==> src/rtl/lvds_tx_pkg.sv <==
// lvds_tx_pkg: shared state enum, phase width and parameter defaults for the LVDS serializer
package lvds_tx_pkg;
    typedef enum logic {IDLE, RUN} state_t;
    localparam int PHASE_W = 2;
    localparam logic [PHASE_W-1:0] PHASE_PRE  = 2'd2;
    localparam logic [PHASE_W-1:0] PHASE_LAST = 2'd3;
    localparam logic [7:0] IDLE_WORD_DEF  = 8'h00;
    localparam logic [7:0] FRAME_WORD_DEF = 8'h0F;
endpackage

==> src/rtl/lvds_tx_bitsel.sv <==
// lvds_tx_bitsel: picks the DDR bit pair for a phase from a word slipped s bits into its predecessor
// Ports: word/prev_word (current and previous word), s (slip offset), phase (0..3),
//        rise/fall (bit pair, rise bit precedes fall bit)
module lvds_tx_bitsel
    import lvds_tx_pkg::*;
(
    input  logic [7:0]         word,
    input  logic [7:0]         prev_word,
    input  logic [2:0]         s,
    input  logic [PHASE_W-1:0] phase,
    output logic               rise,
    output logic               fall
);
    logic [7:0] sel;
    // {prev_word[s-1:0], word[7:s]}; index 7-2p is {~p,1}, 6-2p is {~p,0}
    always_comb begin
        sel  = 8'({prev_word, word} >> s);
        rise = sel[{~phase, 1'b1}];
        fall = sel[{~phase, 1'b0}];
    end
endmodule

==> src/rtl/lvds_ser_tx.sv <==
// lvds_ser_tx: 8-bit word serializer driving ODDR2 data/frame bit pairs and the DCO enable
// Ports: clk, reset (async, active-high), enable, in_data/in_valid/in_ready (word input),
//        slip (only when LVDS_TX_BITSLIP_EN is defined), dout_rise/dout_fall, frame_rise/frame_fall,
//        dco_en, word_cnt (wrapping), underflow_cnt (saturating)
module lvds_ser_tx
    import lvds_tx_pkg::*;
#(
    parameter logic [7:0] IDLE_WORD  = IDLE_WORD_DEF,
    parameter logic [7:0] FRAME_WORD = FRAME_WORD_DEF
) (
    input  logic        clk,
    input  logic        reset,
    input  logic        enable,
    input  logic [7:0]  in_data,
    input  logic        in_valid,
`ifdef LVDS_TX_BITSLIP_EN
    input  logic        slip,
`endif
    output logic        in_ready,
    output logic        dout_rise,
    output logic        dout_fall,
    output logic        frame_rise,
    output logic        frame_fall,
    output logic        dco_en,
    output logic [15:0] word_cnt,
    output logic [15:0] underflow_cnt
);
    state_t             state, state_n;
    logic [PHASE_W-1:0] phase, phase_n;
    logic [7:0]         word, prev_word, word_n, prev_n;
    logic [2:0]         s_n;
    logic               boundary, accept, run_n, d_rise, d_fall, f_rise, f_fall;
    // in_ready already holds the run decision for the boundary, so it drives the next state
    always_comb begin
        boundary = phase == PHASE_LAST;
        accept   = in_valid && in_ready;
        phase_n  = phase + PHASE_W'(1);
        state_n  = boundary ? (in_ready ? RUN : IDLE) : state;
        run_n    = state_n == RUN;
        word_n   = boundary ? (accept ? in_data : IDLE_WORD) : word;
        prev_n   = boundary ? word : prev_word;
    end
`ifdef LVDS_TX_BITSLIP_EN
    logic [2:0] s_cnt, s_act;
    // s_act freezes the offset per word, so a slip always lands on the following word
    always_ff @(posedge clk or posedge reset) begin
        if (reset) begin
            s_cnt <= '0;
            s_act <= '0;
        end else begin
            s_cnt <= s_cnt + 3'(slip);
            s_act <= s_n;
        end
    end
    assign s_n = boundary ? s_cnt : s_act;
`else
    assign s_n = '0;
`endif
    // outputs are computed from next-cycle values so every output is a plain register
    lvds_tx_bitsel u_data (
        .word(word_n), .prev_word(prev_n), .s(s_n), .phase(phase_n), .rise(d_rise), .fall(d_fall)
    );
    lvds_tx_bitsel u_frame (
        .word(FRAME_WORD), .prev_word(FRAME_WORD), .s(3'd0), .phase(phase_n), .rise(f_rise), .fall(f_fall)
    );
    // enable is taken the cycle before the boundary so in_ready can be a registered output
    always_ff @(posedge clk or posedge reset) begin
        if (reset) begin
            state         <= IDLE;
            phase         <= '0;
            word          <= IDLE_WORD;
            prev_word     <= IDLE_WORD;
            in_ready      <= 1'b0;
            dco_en        <= 1'b0;
            dout_rise     <= 1'b0;
            dout_fall     <= 1'b0;
            frame_rise    <= 1'b0;
            frame_fall    <= 1'b0;
            word_cnt      <= '0;
            underflow_cnt <= '0;
        end else begin
            state      <= state_n;
            phase      <= phase_n;
            word       <= word_n;
            prev_word  <= prev_n;
            in_ready   <= phase == PHASE_PRE && enable;
            dco_en     <= run_n;
            dout_rise  <= run_n && d_rise;
            dout_fall  <= run_n && d_fall;
            frame_rise <= run_n && f_rise;
            frame_fall <= run_n && f_fall;
            if (accept)
                word_cnt <= word_cnt + 16'd1;
            if (boundary && in_ready && !in_valid && underflow_cnt != 16'hFFFF)
                underflow_cnt <= underflow_cnt + 16'd1;
        end
    end
endmodule

==> config.mk <==
export PLATFORM = asap7
export DESIGN_NAME = lvds_ser_tx
export DESIGN_NICKNAME = d
export VERILOG_FILES = /design/src/rtl/lvds_tx_pkg.sv /design/src/rtl/lvds_tx_bitsel.sv /design/src/rtl/lvds_ser_tx.sv
export SDC_FILE = /design/constraint.sdc
export NUM_CORES = 1
export LEC_CHECK = 0
export BUFFER_PORTS_ARGS = -buffer_cell BUFx2_ASAP7_75t_R
export CAP_MARGIN = 20
export CORE_MARGIN = 1
export CORE_UTILIZATION = 53
export CORNER = BC
export DETAILED_ROUTE_END_ITERATION = 12
export HOLD_SLACK_MARGIN = 10.0
export PLACE_DENSITY_LB_ADDON = 0.1
export RECOVER_POWER = 50
export SLEW_MARGIN = 20
export SYNTH_ARGS = -nofsm -noshare
export SYNTH_HDL_FRONTEND = slang
export SYNTH_SLANG_ARGS = --single-unit
==> constraint.sdc <==
# times in ps, capacitances in fF
create_clock -name clk -period 250 [get_ports clk]
set_input_delay 25 -clock clk [delete_from_list [all_inputs] [get_ports clk]]
set_output_delay 25 -clock clk [all_outputs]
set_load 2 [all_outputs]
Word level (Yosys, flattened, before mapping) --
Index checks and enable logic that the tools add are counted.
Storage, ports and cells: input bits 12, word-level logic and storage cells 40, register bits after elaboration 48, output and inout port bits 38
Cells by class: reduce and logical (&&, ||, !) cells 10, bitwise logic cells 1, add/sub/neg operators 3, $lt $le $gt $ge 2, mux-type cells 11, equal/unequal tests 3
Operator list (number):
- adder 16 x 1 -> 16 bit (second input constant) | 2
- two-way mux 8 bit | 2
- != test 16 bit (second input constant) | 1
- logical AND 1 bit | 9
- less-than comparator 3 x 4 -> 1 bit (second input constant) | 2
- binary-select mux 1 bit (select 2 bit) | 3
- two-way mux 1 bit | 6
- equality test 2 bit (second input constant) | 2
- adder 2 x 1 -> 2 bit (second input constant) | 1
- NOT 2 bit | 1
- logical NOT 1 bit | 1

Longest topological paths before layout --
Gate-level depths: netlist (run 1).
depth after elaboration 6, gate-level depth with buffers 6, depth with buffers taken out 4

Hierarchy --
From an unflattened synthesis (run 1), not the netlist that was laid out.
Second synthesis, totals: cells, all modules 373, area, all modules 51.803 sq um
Modules (own cells, without submodules):
- lvds_ser_tx | cells each 243, area an instance 39.060 sq um, seq. area each 21.228 sq um, instances 1
- lvds_tx_bitsel | cells each 65, area an instance 6.371 sq um, seq. area each 0.000 sq um, instances 2

Worst setup path after synthesis (run 1) --
Ideal clock, no wire load.
kind register to register, start point register underflow_cnt[3], end point register underflow_cnt[14], library setup time 14.7 ps, clock period less this slack 208.9 ps, path buffers 0, path slack 41.1 ps, arrival 194.2 ps, cell stages (with the launch flop) 5, data required time 235.3 ps, cells stage by stage DFFASRHQNx1 > OR5x1 > OR5x1 > OR5x1 > XNOR2x2
On the way: cells in the longest elaborated chain, start to end 2, elaborated cells between the ends (all ways) 3, classes of those cells add/sub (1); eq/ne (1); reduce/logical (1)
Ends and longest elaborated chain:
- start, declared | line lvds_ser_tx.sv:26 | output logic [15:0] underflow_cnt
- start signal, assigned | line lvds_ser_tx.sv:95 | underflow_cnt <= underflow_cnt + 16'd1;
- parallel branches: the longest is 2 deep, another holds adder 16 x 1 -> 16 bit
Parallel ways; which one is timed is not known. A chain may end at the register's enable or synchronous reset.

Final worst setup path (run 1) --
start point register underflow_cnt[1], end point register underflow_cnt[14]
The elaborated chain is that of the path after synthesis.

==> impl_metrics.csv, run 1 <==
group,metric,value,unit
final_layout,area_delta_synth_final,27.61,%
timing,finalHoldViolCount,0,
timing,skew,4.925,ps
timing,tightestPinTransition,141.0,ps
clock_tree,cts_sinks,45,
synth,synthAdderAreaFrac,0,%
synth,synth-simple-area-share,15.95,%
synth,async_flop_share,100.0,%
global_route,overflow,0,
global_route,grt_max_degree,46,
synth,synth_compound_area_share,10.05,%
timing,finalSetupViolations,0,
critical_path,crit_cells,4,
critical_path,worstPathCellList,"OR5x1 > OR5x1 > OR5x1 > XNOR2x2",
final_layout,final_layout_size_suffix_gt1_share,37.91,%
clock_tree,clockBufferDepth,2,
critical_path,crit_start,"underflow_cnt[1]",
critical_path,critPathCaptureType,"register",
synth,netlist.area_leader.share,51.11,%
synth,synth_comb_area_leader,"simple AND/OR/NAND/NOR gates",
critical_path,path_max_fanout,9,
power_and_ir_drop,fin_total_pwr,0.0008356,W
timing,finalCriticalPeriod,225.1,ps
job,max_cap_viol_count,0,
critical_path,cp_slowest_cell,"DFFASRHQNx1",
synth,synth_xor_area_share,14.37,%
final_layout,fin_area,42.59,µm²
clock_tree,clk_pin_slew_worst_paths,34,ps
synth,avgSynthCellArea,0.1538,µm²
synth,synth_top_cells_by_count,"INVx1 (49), DFFASRHQNx1 (45), XNOR2x2 (18)",
synth,ys.flop_type,"DFFASRHQNx1",
run_status,status,"finished clean",
critical_path,crit_buf_inv,0,
clock_tree,cts-root-buf,"BUFx2",
placed_design,pre_cts_slack,31.03,ps
critical_path,crit_top_cell,"OR5x1",
synth,synth_top_cell_by_area,"DFFASRHQNx1",
floorplan,start_util,54.06,%
placed_design,dp_hpwl,418.3,µm
critical_path,cp.arrival,254,ps
synth,ys_seq_area_share,51.11,%
clock_tree,clock_latency,42,ps
global_route,grt_usage,7.299,%
final_layout,final_cells,393,
clock_tree,cts_buffers,5,
timing,relSlewSlack,55.95,%
floorplan,dieArea,98.70,µm²
floorplan,placementRows,29,
timing,fin_crit_sh,90.06,%
synth,ys_ff_latch,45,
critical_path,reg2reg_to,"underflow_cnt[14]",
synth,syn_area,33.37,µm²
floorplan,coreArea,61.73,µm²
critical_path,critPathLaunchType,"register",
drt,drc_errors,0,
power_and_ir_drop,p_leak,20.77,nW
critical_path,worstPathRequired,279,ps
synth,yosysWarnings,1,
timing,tns,0,ps
power_and_ir_drop,vdd_drop_max,3.986,mV
clock_tree,htreeDepth,2,
floorplan,io_pins,50,
critical_path,worst_r2r_startpoint,"underflow_cnt[1]",
drt,vias,2248,
placed_design,place_area,40.52,µm²
critical_path,ff2ff_setup_slack,25,ps
drt,dr.pass1.iters,3,
synth,yosys-top-cells-area,"DFFASRHQNx1 (51%), XNOR2x2 (8.7%), INVx1 (6.4%)",
critical_path,critPathCapture,"underflow_cnt[14]",
clock_tree,cts_tree,"done",
floorplan,die_h,9.935,µm
drt,drtIter0Drc,55,
timing,rsz0062_at_grt,"false",
drt,wl_per_cell,1.407,µm
critical_path,critical_path_class,"register to register",
final_layout,nFillCells,349,
drt,wirelength,553,µm
timing,finalWorstSetupSlack,24.85,ps
synth,synth_most_common_cell,"INVx1",
placed_design,globalplace.congestion,0.5324,
critical_path,critical_path.top_delay_family,"simple AND/OR/NAND/NOR gates",
synth,netlist_instances,217,
drt,final_antenna_net_count,0,
critical_path,cpPeakStageDelay,56,ps
final_layout,nets,346,
global_route,grt_pass1_vias,2239,
timing,drv_slew,0,
floorplan,die_w,9.935,µm
global_route,grt_pass1_wl,939,µm
placed_design,dp.cells,367,
power_and_ir_drop,p_per_area,19620,mW/mm²
critical_path,reg2reg_depth,4,
timing,fmax,4.442,GHz
final_layout,antenna-diode-count,0,
clock_tree,ctsResizeCount,0,
placed_design,io_buffers,49,
synth,synthDistinctLibCells,25,
drt,detail_route.vias_per_cell,5.720,
min_path,hold_class,"input pin to register",
==> metal layers <==
layer	GRT usage, %	wire length, µm	vias to the layer above	share of wire (%)
M7	0	0	-	0
M6	0	0	0	0
M5	2.416	23	0	4.2
M4	2.605	43	39	7.8
M3	16.35	300	104	54
M2	14.06	186	1240	34
M1	-	-	865	-
==> area by class of cell <==
class	count	area (µm²)	area share, %
well taps	58	1.691	3.971
tie cells	45	1.968	4.622
inverters	49	2.143	5.033
repair buffers	74	5.468	12.84
clock buffers	6	0.5978	1.404
multi-input cells	114	13.47	31.63
clock inverters	2	0.1895	0.4451
flip-flops and latches	45	17.06	40.05
==> logic make-up (layout without fill, tap and decap cells) <==
| kind of cell | after synthesis | after routing |
|---|---|---|
| other cells | 1 | 45 |
| flops | 45 | 45 |
| buf+inv | 57 | 131 |
| simple gates | 56 | 56 |
| xor+xnor | 29 | 29 |
| compound gates | 29 | 29 |
==> worst min path at each step <==
stage,start,to,cells after the start
4_1_cts,reset,word_cnt[9],3
5_1_grt,in_valid,word_cnt[0],3
6_report,in_data[1],word[1],4
2_1_floorplan,enable,in_ready,1
3_3_place_gp,enable,in_ready,2
3_5_place_dp,enable,in_ready,2
==> cells in the final DEF, fill, tap and decap left out, types with 2 or more instances in the layout <==
master,n
OA211x2,7
AO22x1,6
AND2x2,6
NOR2x1,10
BUFx3,5
TIEHIx1,45
DFFASRHQNx1,45
INVx1,49
NAND2x1,3
AND3x1,3
OR3x1,11
OR4x1,9
XNOR2x1,10
OAI21x1,5
XNOR2x2,18
AO21x1,2
OA21x2,8
BUFx2,74
OR5x1,6
OR2x2,5
==> flip-flops by register name, summed over array words and instances, names as in the netlist <==
| register | flops |
|---|---|
| phase | 2 |
| state | 1 |
| dout_rise | 1 |
| word_cnt | 16 |
| dout_fall | 1 |
| word | 6 |
| in_ready | 1 |
| underflow_cnt | 16 |
| frame_fall | 1 |
==> worst reg2reg max path, stage delays in order, from the launching register on <==
cell         delay, ps
DFFASRHQNx1         56
OR5x1               44
OR5x1               53
OR5x1               38
XNOR2x2             21
==> report_power, final <==
group	internal (W)	switching [W]	total [W]
combinational	0.000161	0.000142	0.000304
clock	0.0000610	0.0000944	0.000155
sequential	0.000311	0.0000653	0.000377
total	0.000534	0.000302	0.000836
==> per-stage QoR <==
stage                     hold WS, ps  util (%)
after global placement          37.81     65.64
after global routing            11.96     68.99
after detailed placement        37.82     65.64
after floorplan                 24.87         -
after CTS                       10.75     69.04
final                           14.03     68.99
==> what timing repair did <==
action / in CTS / in global routing
endpoints found under the hold margin: 9 / 0
setup buffers: 0 / 0
hold buffers: 18 / 0
No activity file was read; power rests on OpenSTA's default activity.
==> run 2, diff against run 1 <==
--- a/config.mk
+++ b/config.mk
@@ -17,4 +17,6 @@
 export SLEW_MARGIN = 20
 export SYNTH_ARGS = -nofsm -noshare
 export SYNTH_HDL_FRONTEND = slang
+export SYNTH_HIERARCHICAL = 1
+export SYNTH_MINIMUM_KEEP_SIZE = 0
 export SYNTH_SLANG_ARGS = --single-unit
==> impl_metrics.csv, run 2 <==
group,metric,value,unit
timing,finalHoldViolCount,0,
final_layout,final_cell_mix,"BUFx2 (78), TIEHIx1 (70), INVx1 (61), DFFASRHQNx1 (55), AND2x2 (40)",
placed_design,dp_hpwl,641.4,µm
timing,rsz0062_at_grt,"false",
synth,syn_area,51.23,µm²
critical_path,path_max_fanout,8,
critical_path,reg2reg_depth,9,
floorplan,die_h,11.83,µm
final_layout,final_layout_size_suffix_gt1_share,34.57,%
timing,skew,5.692,ps
floorplan,coreArea,95.00,µm²
drt,dr.pass1.iters,3,
placed_design,io_buffers,49,
clock_tree,cts_sinks,55,
drt,wirelength,836,µm
timing,timing.hold.ws,12.81,ps
timing,drv_slew,0,
timing,finalSetupViolations,0,
clock_tree,postCtsSetupBuffers,0,
timing,tightestPinTransition,171.4,ps
final_layout,area_delta_synth_final,21.09,%
synth,avgSynthCellArea,0.1385,µm²
power_and_ir_drop,p_leak,32.41,nW
global_route,grt_pass1_vias,3292,
global_route,grt_pass1_wl,1.430,mm
floorplan,dieArea,140.0,µm²
critical_path,worst_r2r_startpoint,"phase[1]",
critical_path,critPathCaptureType,"register",
power_and_ir_drop,vdd_drop_max,6.064,mV
clock_tree,cts_tree,"done",
clock_tree,cts-root-buf,"BUFx2",
timing,finalCriticalPeriod,239.9,ps
critical_path,worstPathRequired,283,ps
floorplan,start_util,53.93,%
timing,fmax,4.169,GHz
clock_tree,clk_pin_slew_worst_paths,38,ps
final_layout,nets,549,
global_route,grt_usage,7.662,%
critical_path,critical_path_class,"register to register",
drt,final_antenna_net_count,0,
placed_design,globalplace.congestion,0.5241,
critical_path,ff2ff_setup_slack,10,ps
job,max_cap_viol_count,0,
power_and_ir_drop,p_per_area,14270,mW/mm²
final_layout,final_common_cell,"BUFx2",
global_route,m3_usage,16.21,%
final_layout,fin_area,62.04,µm²
power_and_ir_drop,fin_total_pwr,0.0008852,W
global_route,top_usage_layer,"M2",
global_route,overflow,0,
clock_tree,htreeDepth,2,
min_path,worstHoldPathCells,4,
synth,netlist_instances,370,
final_layout,reg_top3,"underflow_cnt (16), word_cnt (16), word (8)",
clock_tree,cts_buffers,5,
timing,fin_crit_sh,95.94,%
clock_tree,clock_latency,44,ps
final_layout,multiInputGateArea,25.66,µm²
drt,wl_per_cell,1.370,µm
floorplan,io_pins,50,
critical_path,reg2reg_to,"dout_fall",
final_layout,final_util,65.30,%
placed_design,place_area,59.88,µm²
final_layout,nFillCells,526,
min_path,hp-start,"in_data[6]",
synth,yosysWarnings,34,
global_route,grt_max_degree,56,
min_path,hold_path_end,"word[6]",
final_layout,regArea,20.85,µm²
clock_tree,clockBufferDepth,2,
critical_path,cp.arrival,273,ps
drt,vias,3509,
drt,drc_errors,0,
timing,relSlewSlack,46.43,%
final_layout,antenna-diode-count,0,
global_route,grtUsagem4,2.006,%
floorplan,placementRows,36,
min_path,hold_class,"input pin to register",
global_route,grtUsagem2,17.20,%
run_status,status,"finished clean",
drt,detail_route.vias_per_cell,5.752,
floorplan,die_w,11.83,µm
critical_path,critPathLaunchType,"register",
drt,drtIter0Drc,75,
## run 2: layer usage
layer | vias up | wire (µm)
M1 | 1439 | -
M2 | 1884 | 318
M3 | 153 | 424
M4 | 33 | 64
M5 | 0 | 29
M6 | 0 | 0
M7 | - | 0
## run 2: worst max-delay path: stages (launching register included)
cell	delay [ps]
DFFASRHQNx1	59
NOR2x1	20
AND3x1	34
AO22x2	22
INVx1	7
OA211x2	22
AO21x1	18
OR3x1	21
AOI211x1	10
AND2x2	15
## run 2: power by group
part | internal, W | total (W) | switching, W
Sequential | 0.000341 | 0.000412 | 0.0000709
Combinational | 0.000163 | 0.000310 | 0.000147
Clock | 0.0000525 | 0.000163 | 0.000110
## run 2: layout make-up
| type | count | area share [%] |
|---|---|---|
| clock inverter | 2 | 0.3055 |
| inverter | 63 | 4.489 |
| multi-input combinational | 235 | 41.36 |
| timing repair buffer | 74 | 8.719 |
| tie | 103 | 7.262 |
| clock buffer | 6 | 0.8696 |
| sequential | 55 | 33.61 |
| tap | 72 | 3.384 |
## run 2: worst max-delay path by stage
stage / from / to / cells past startpoint
6_report: phase[1] / dout_fall / 9
3_5_place_dp: phase[1] / dout_fall / 9
3_3_place_gp: phase[1] / dout_fall / 9
2_1_floorplan: phase[0] / dout_rise / 9
4_1_cts: phase[0] / dout_fall / 9
5_1_grt: phase[1] / dout_fall / 9
## run 2: metrics by stage
stage | cells | TNS (ps) | setup slack [ps]
2_1_floorplan | 471 | -6.993 | -3.505
3_5_place_dp | 581 | 0 | 13.39
3_3_place_gp | 581 | 0 | 17.31
5_1_grt | 610 | 0 | 2.210
6_report | 610 | 0 | 10.15
4_1_cts | 609 | 0 | 10.75
## run 2: timing repair
action	4_1_cts	5_1_grt
hold buffers	20	1
endpoints found under the hold margin	64	1
resized for setup	0	0
==> run 3, diff against run 2 <==
--- a/config.mk
+++ b/config.mk
@@ -8,7 +8,7 @@
 export BUFFER_PORTS_ARGS = -buffer_cell BUFx2_ASAP7_75t_R
 export CAP_MARGIN = 20
 export CORE_MARGIN = 1
-export CORE_UTILIZATION = 53
+export CORE_UTILIZATION = 30
 export CORNER = BC
 export DETAILED_ROUTE_END_ITERATION = 12
 export HOLD_SLACK_MARGIN = 10.0
==> impl_metrics.csv, run 3 (synthesis results as in run 2) <==
group,metric,value,unit
run_status,status,"finished clean",
critical_path,reg2reg_to,"dout_fall",
timing,finalCriticalPeriod,238.2,ps
power_and_ir_drop,vdd_drop_max,3.986,mV
clock_tree,cts_tree,"done",
final_layout,nets,547,
timing,finalHoldViolCount,0,
final_layout,antenna-diode-count,0,
final_layout,nFillCells,915,
final_layout,final_cells,632,
timing,rsz0062_at_grt,"false",
final_layout,final_cell_mix,"BUFx2 (71), TIEHIx1 (70), INVx1 (61), DFFASRHQNx1 (55), AND2x2 (40)",
critical_path,path_max_fanout,8,
floorplan,die_w,15.07,µm
drt,wirelength,963,µm
timing,fmax,4.197,GHz
floorplan,dieArea,227.0,µm²
critical_path,crit_buf_inv,1,
clock_tree,clk_pin_slew_worst_paths,24,ps
critical_path,reg2reg_depth,9,
timing,tns,0,ps
power_and_ir_drop,p_leak,32.54,nW
critical_path,worstPathCellList,"NOR2x1 > AND3x1 > AO22x2 > INVx1 > OA211x2 > AO21x1 > OR3x1 > AOI211x1 > AND2x2",
critical_path,worstPathRequired,282,ps
timing,finalSetupViolations,0,
timing,drv_slew,0,
drt,dr.pass1.iters,4,
placed_design,dp.cells,606,
critical_path,critical_path_class,"register to register",
min_path,hold_class,"input pin to register",
global_route,grt_pass1_wl,1.605,mm
drt,final_antenna_net_count,0,
job,max_cap_viol_count,0,
clock_tree,htreeDepth,2,
critical_path,critPathLaunchType,"register",
critical_path,crit_cells,9,
timing,timing.hold.ws,11.63,ps
global_route,grt_pass1_vias,3414,
critical_path,ff2ff_setup_slack,12,ps
drt,detail_route.vias_per_cell,5.625,
global_route,grt_usage,5.383,%
drt,drc_errors,0,
global_route,grt_max_degree,56,
placed_design,globalplace.congestion,0.5344,
critical_path,crit_start,"phase[1]",
critical_path,cp.arrival,270,ps
placed_design,io_buffers,49,
floorplan,coreArea,168.7,µm²
timing,skew,4.107,ps
critical_path,cp_slowest_cell,"DFFASRHQNx1",
drt,vias,3555,
power_and_ir_drop,p_per_area,14480,mW/mm²
clock_tree,cts_buffers,5,
final_layout,final_common_cell,"BUFx2",
critical_path,worst_r2r_startpoint,"phase[1]",
clock_tree,clock_latency,46,ps
final_layout,area_delta_synth_final,22.45,%
timing,tightestPinTransition,178.5,ps
drt,drtIter0Drc,106,
clock_tree,clockBufferDepth,2,
critical_path,critPathCaptureType,"register",
critical_path,critical_path.top_delay_family,"simple AND/OR/NAND/NOR gates",
final_layout,reg_top3,"underflow_cnt (16), word_cnt (16), word (8)",
timing,relSlewSlack,44.21,%
placed_design,dp_hpwl,721.5,µm
floorplan,placementRows,48,
clock_tree,cts-root-buf,"BUFx4",
floorplan,io_pins,50,
floorplan,start_util,30.38,%
critical_path,critPathCapture,"dout_fall",
critical_path,cpPeakStageDelay,57,ps
floorplan,die_h,15.07,µm
clock_tree,cts_sinks,55,
final_layout,final_layout_size_suffix_gt1_share,34.33,%
drt,wl_per_cell,1.524,µm
global_route,overflow,0,
timing,fin_crit_sh,95.30,%
clock_tree,ctsResizeCount,0,
run 3: cell count changes in the layout (fill, tap and decap cells not counted):
cell,change
INVx4,-1
BUFx2,-7
BUFx4,+5
BUFx3,+1
run 3: tightest hold or removal path: cells and delay by family:
family / cells / cell delay, ps
buffers and inverters: 3 / 35
AND/OR/NAND/NOR: 1 / 11
run 3: how the worst min path moves through the flow:
stage / from / endpoint / slack [ps] / cells after the start
2_1_floorplan: enable / in_ready / 25 / 1
3_3_place_gp: enable / in_ready / 39 / 2
3_5_place_dp: enable / in_ready / 39 / 2
4_1_cts: enable / in_ready / 11 / 4
5_1_grt: enable / in_ready / 10 / 4
6_report: enable / in_ready / 12 / 4
run 3: per-layer routing:
layer / global-route usage (%) / up-vias / wire length, µm
M2: 11.98 / 1958 / 412
M1: - / 1437 / -
M4: 1.670 / 30 / 52
M5: 1.232 / 0 / 19
M3: 11.21 / 130 / 478
M6: 0 / 0 / 0
M7: 0 / - / 0
run 3: power by group:
group          leakage [nW]  internal, W  switching [W]  total, W
sequential             6.35     0.000341      0.0000706  0.000412
combinational          25.5     0.000162       0.000148  0.000310
clock                 0.658    0.0000749       0.000112  0.000187
total                  32.5     0.000578       0.000330  0.000909
run 3: repair_timing:
action                                 in CTS  in global routing
setup buffers                               0                  0
endpoints found under the hold margin       9                  0
hold buffers                               18                  0
run 3: cell type report:
cell class / count / area [µm²] / share of cell area (%)
tie: 103 / 4.505 / 7.181
multi-input combinational: 235 / 25.66 / 40.90
tap: 96 / 2.799 / 4.462
timing repair buffer: 72 / 5.278 / 8.413
inverter: 63 / 2.785 / 4.439
clock buffer: 7 / 0.7582 / 1.208
sequential: 55 / 20.85 / 33.23
clock inverter: 1 / 0.1021 / 0.1627
run 3: per-stage QoR:
step,util [%],setup slack [ps],total power (W),instance area (µm²)
2_1_floorplan,-,-3.505,0.0006513,55.75
3_3_place_gp,35.94,20.81,0.0007256,60.61
3_5_place_dp,35.94,16.49,0.0007274,60.61
4_1_cts,37.22,11.21,0.0009183,62.78
5_1_grt,37.20,2.705,0.0009493,62.74
6_report,37.20,11.76,0.0009087,62.74
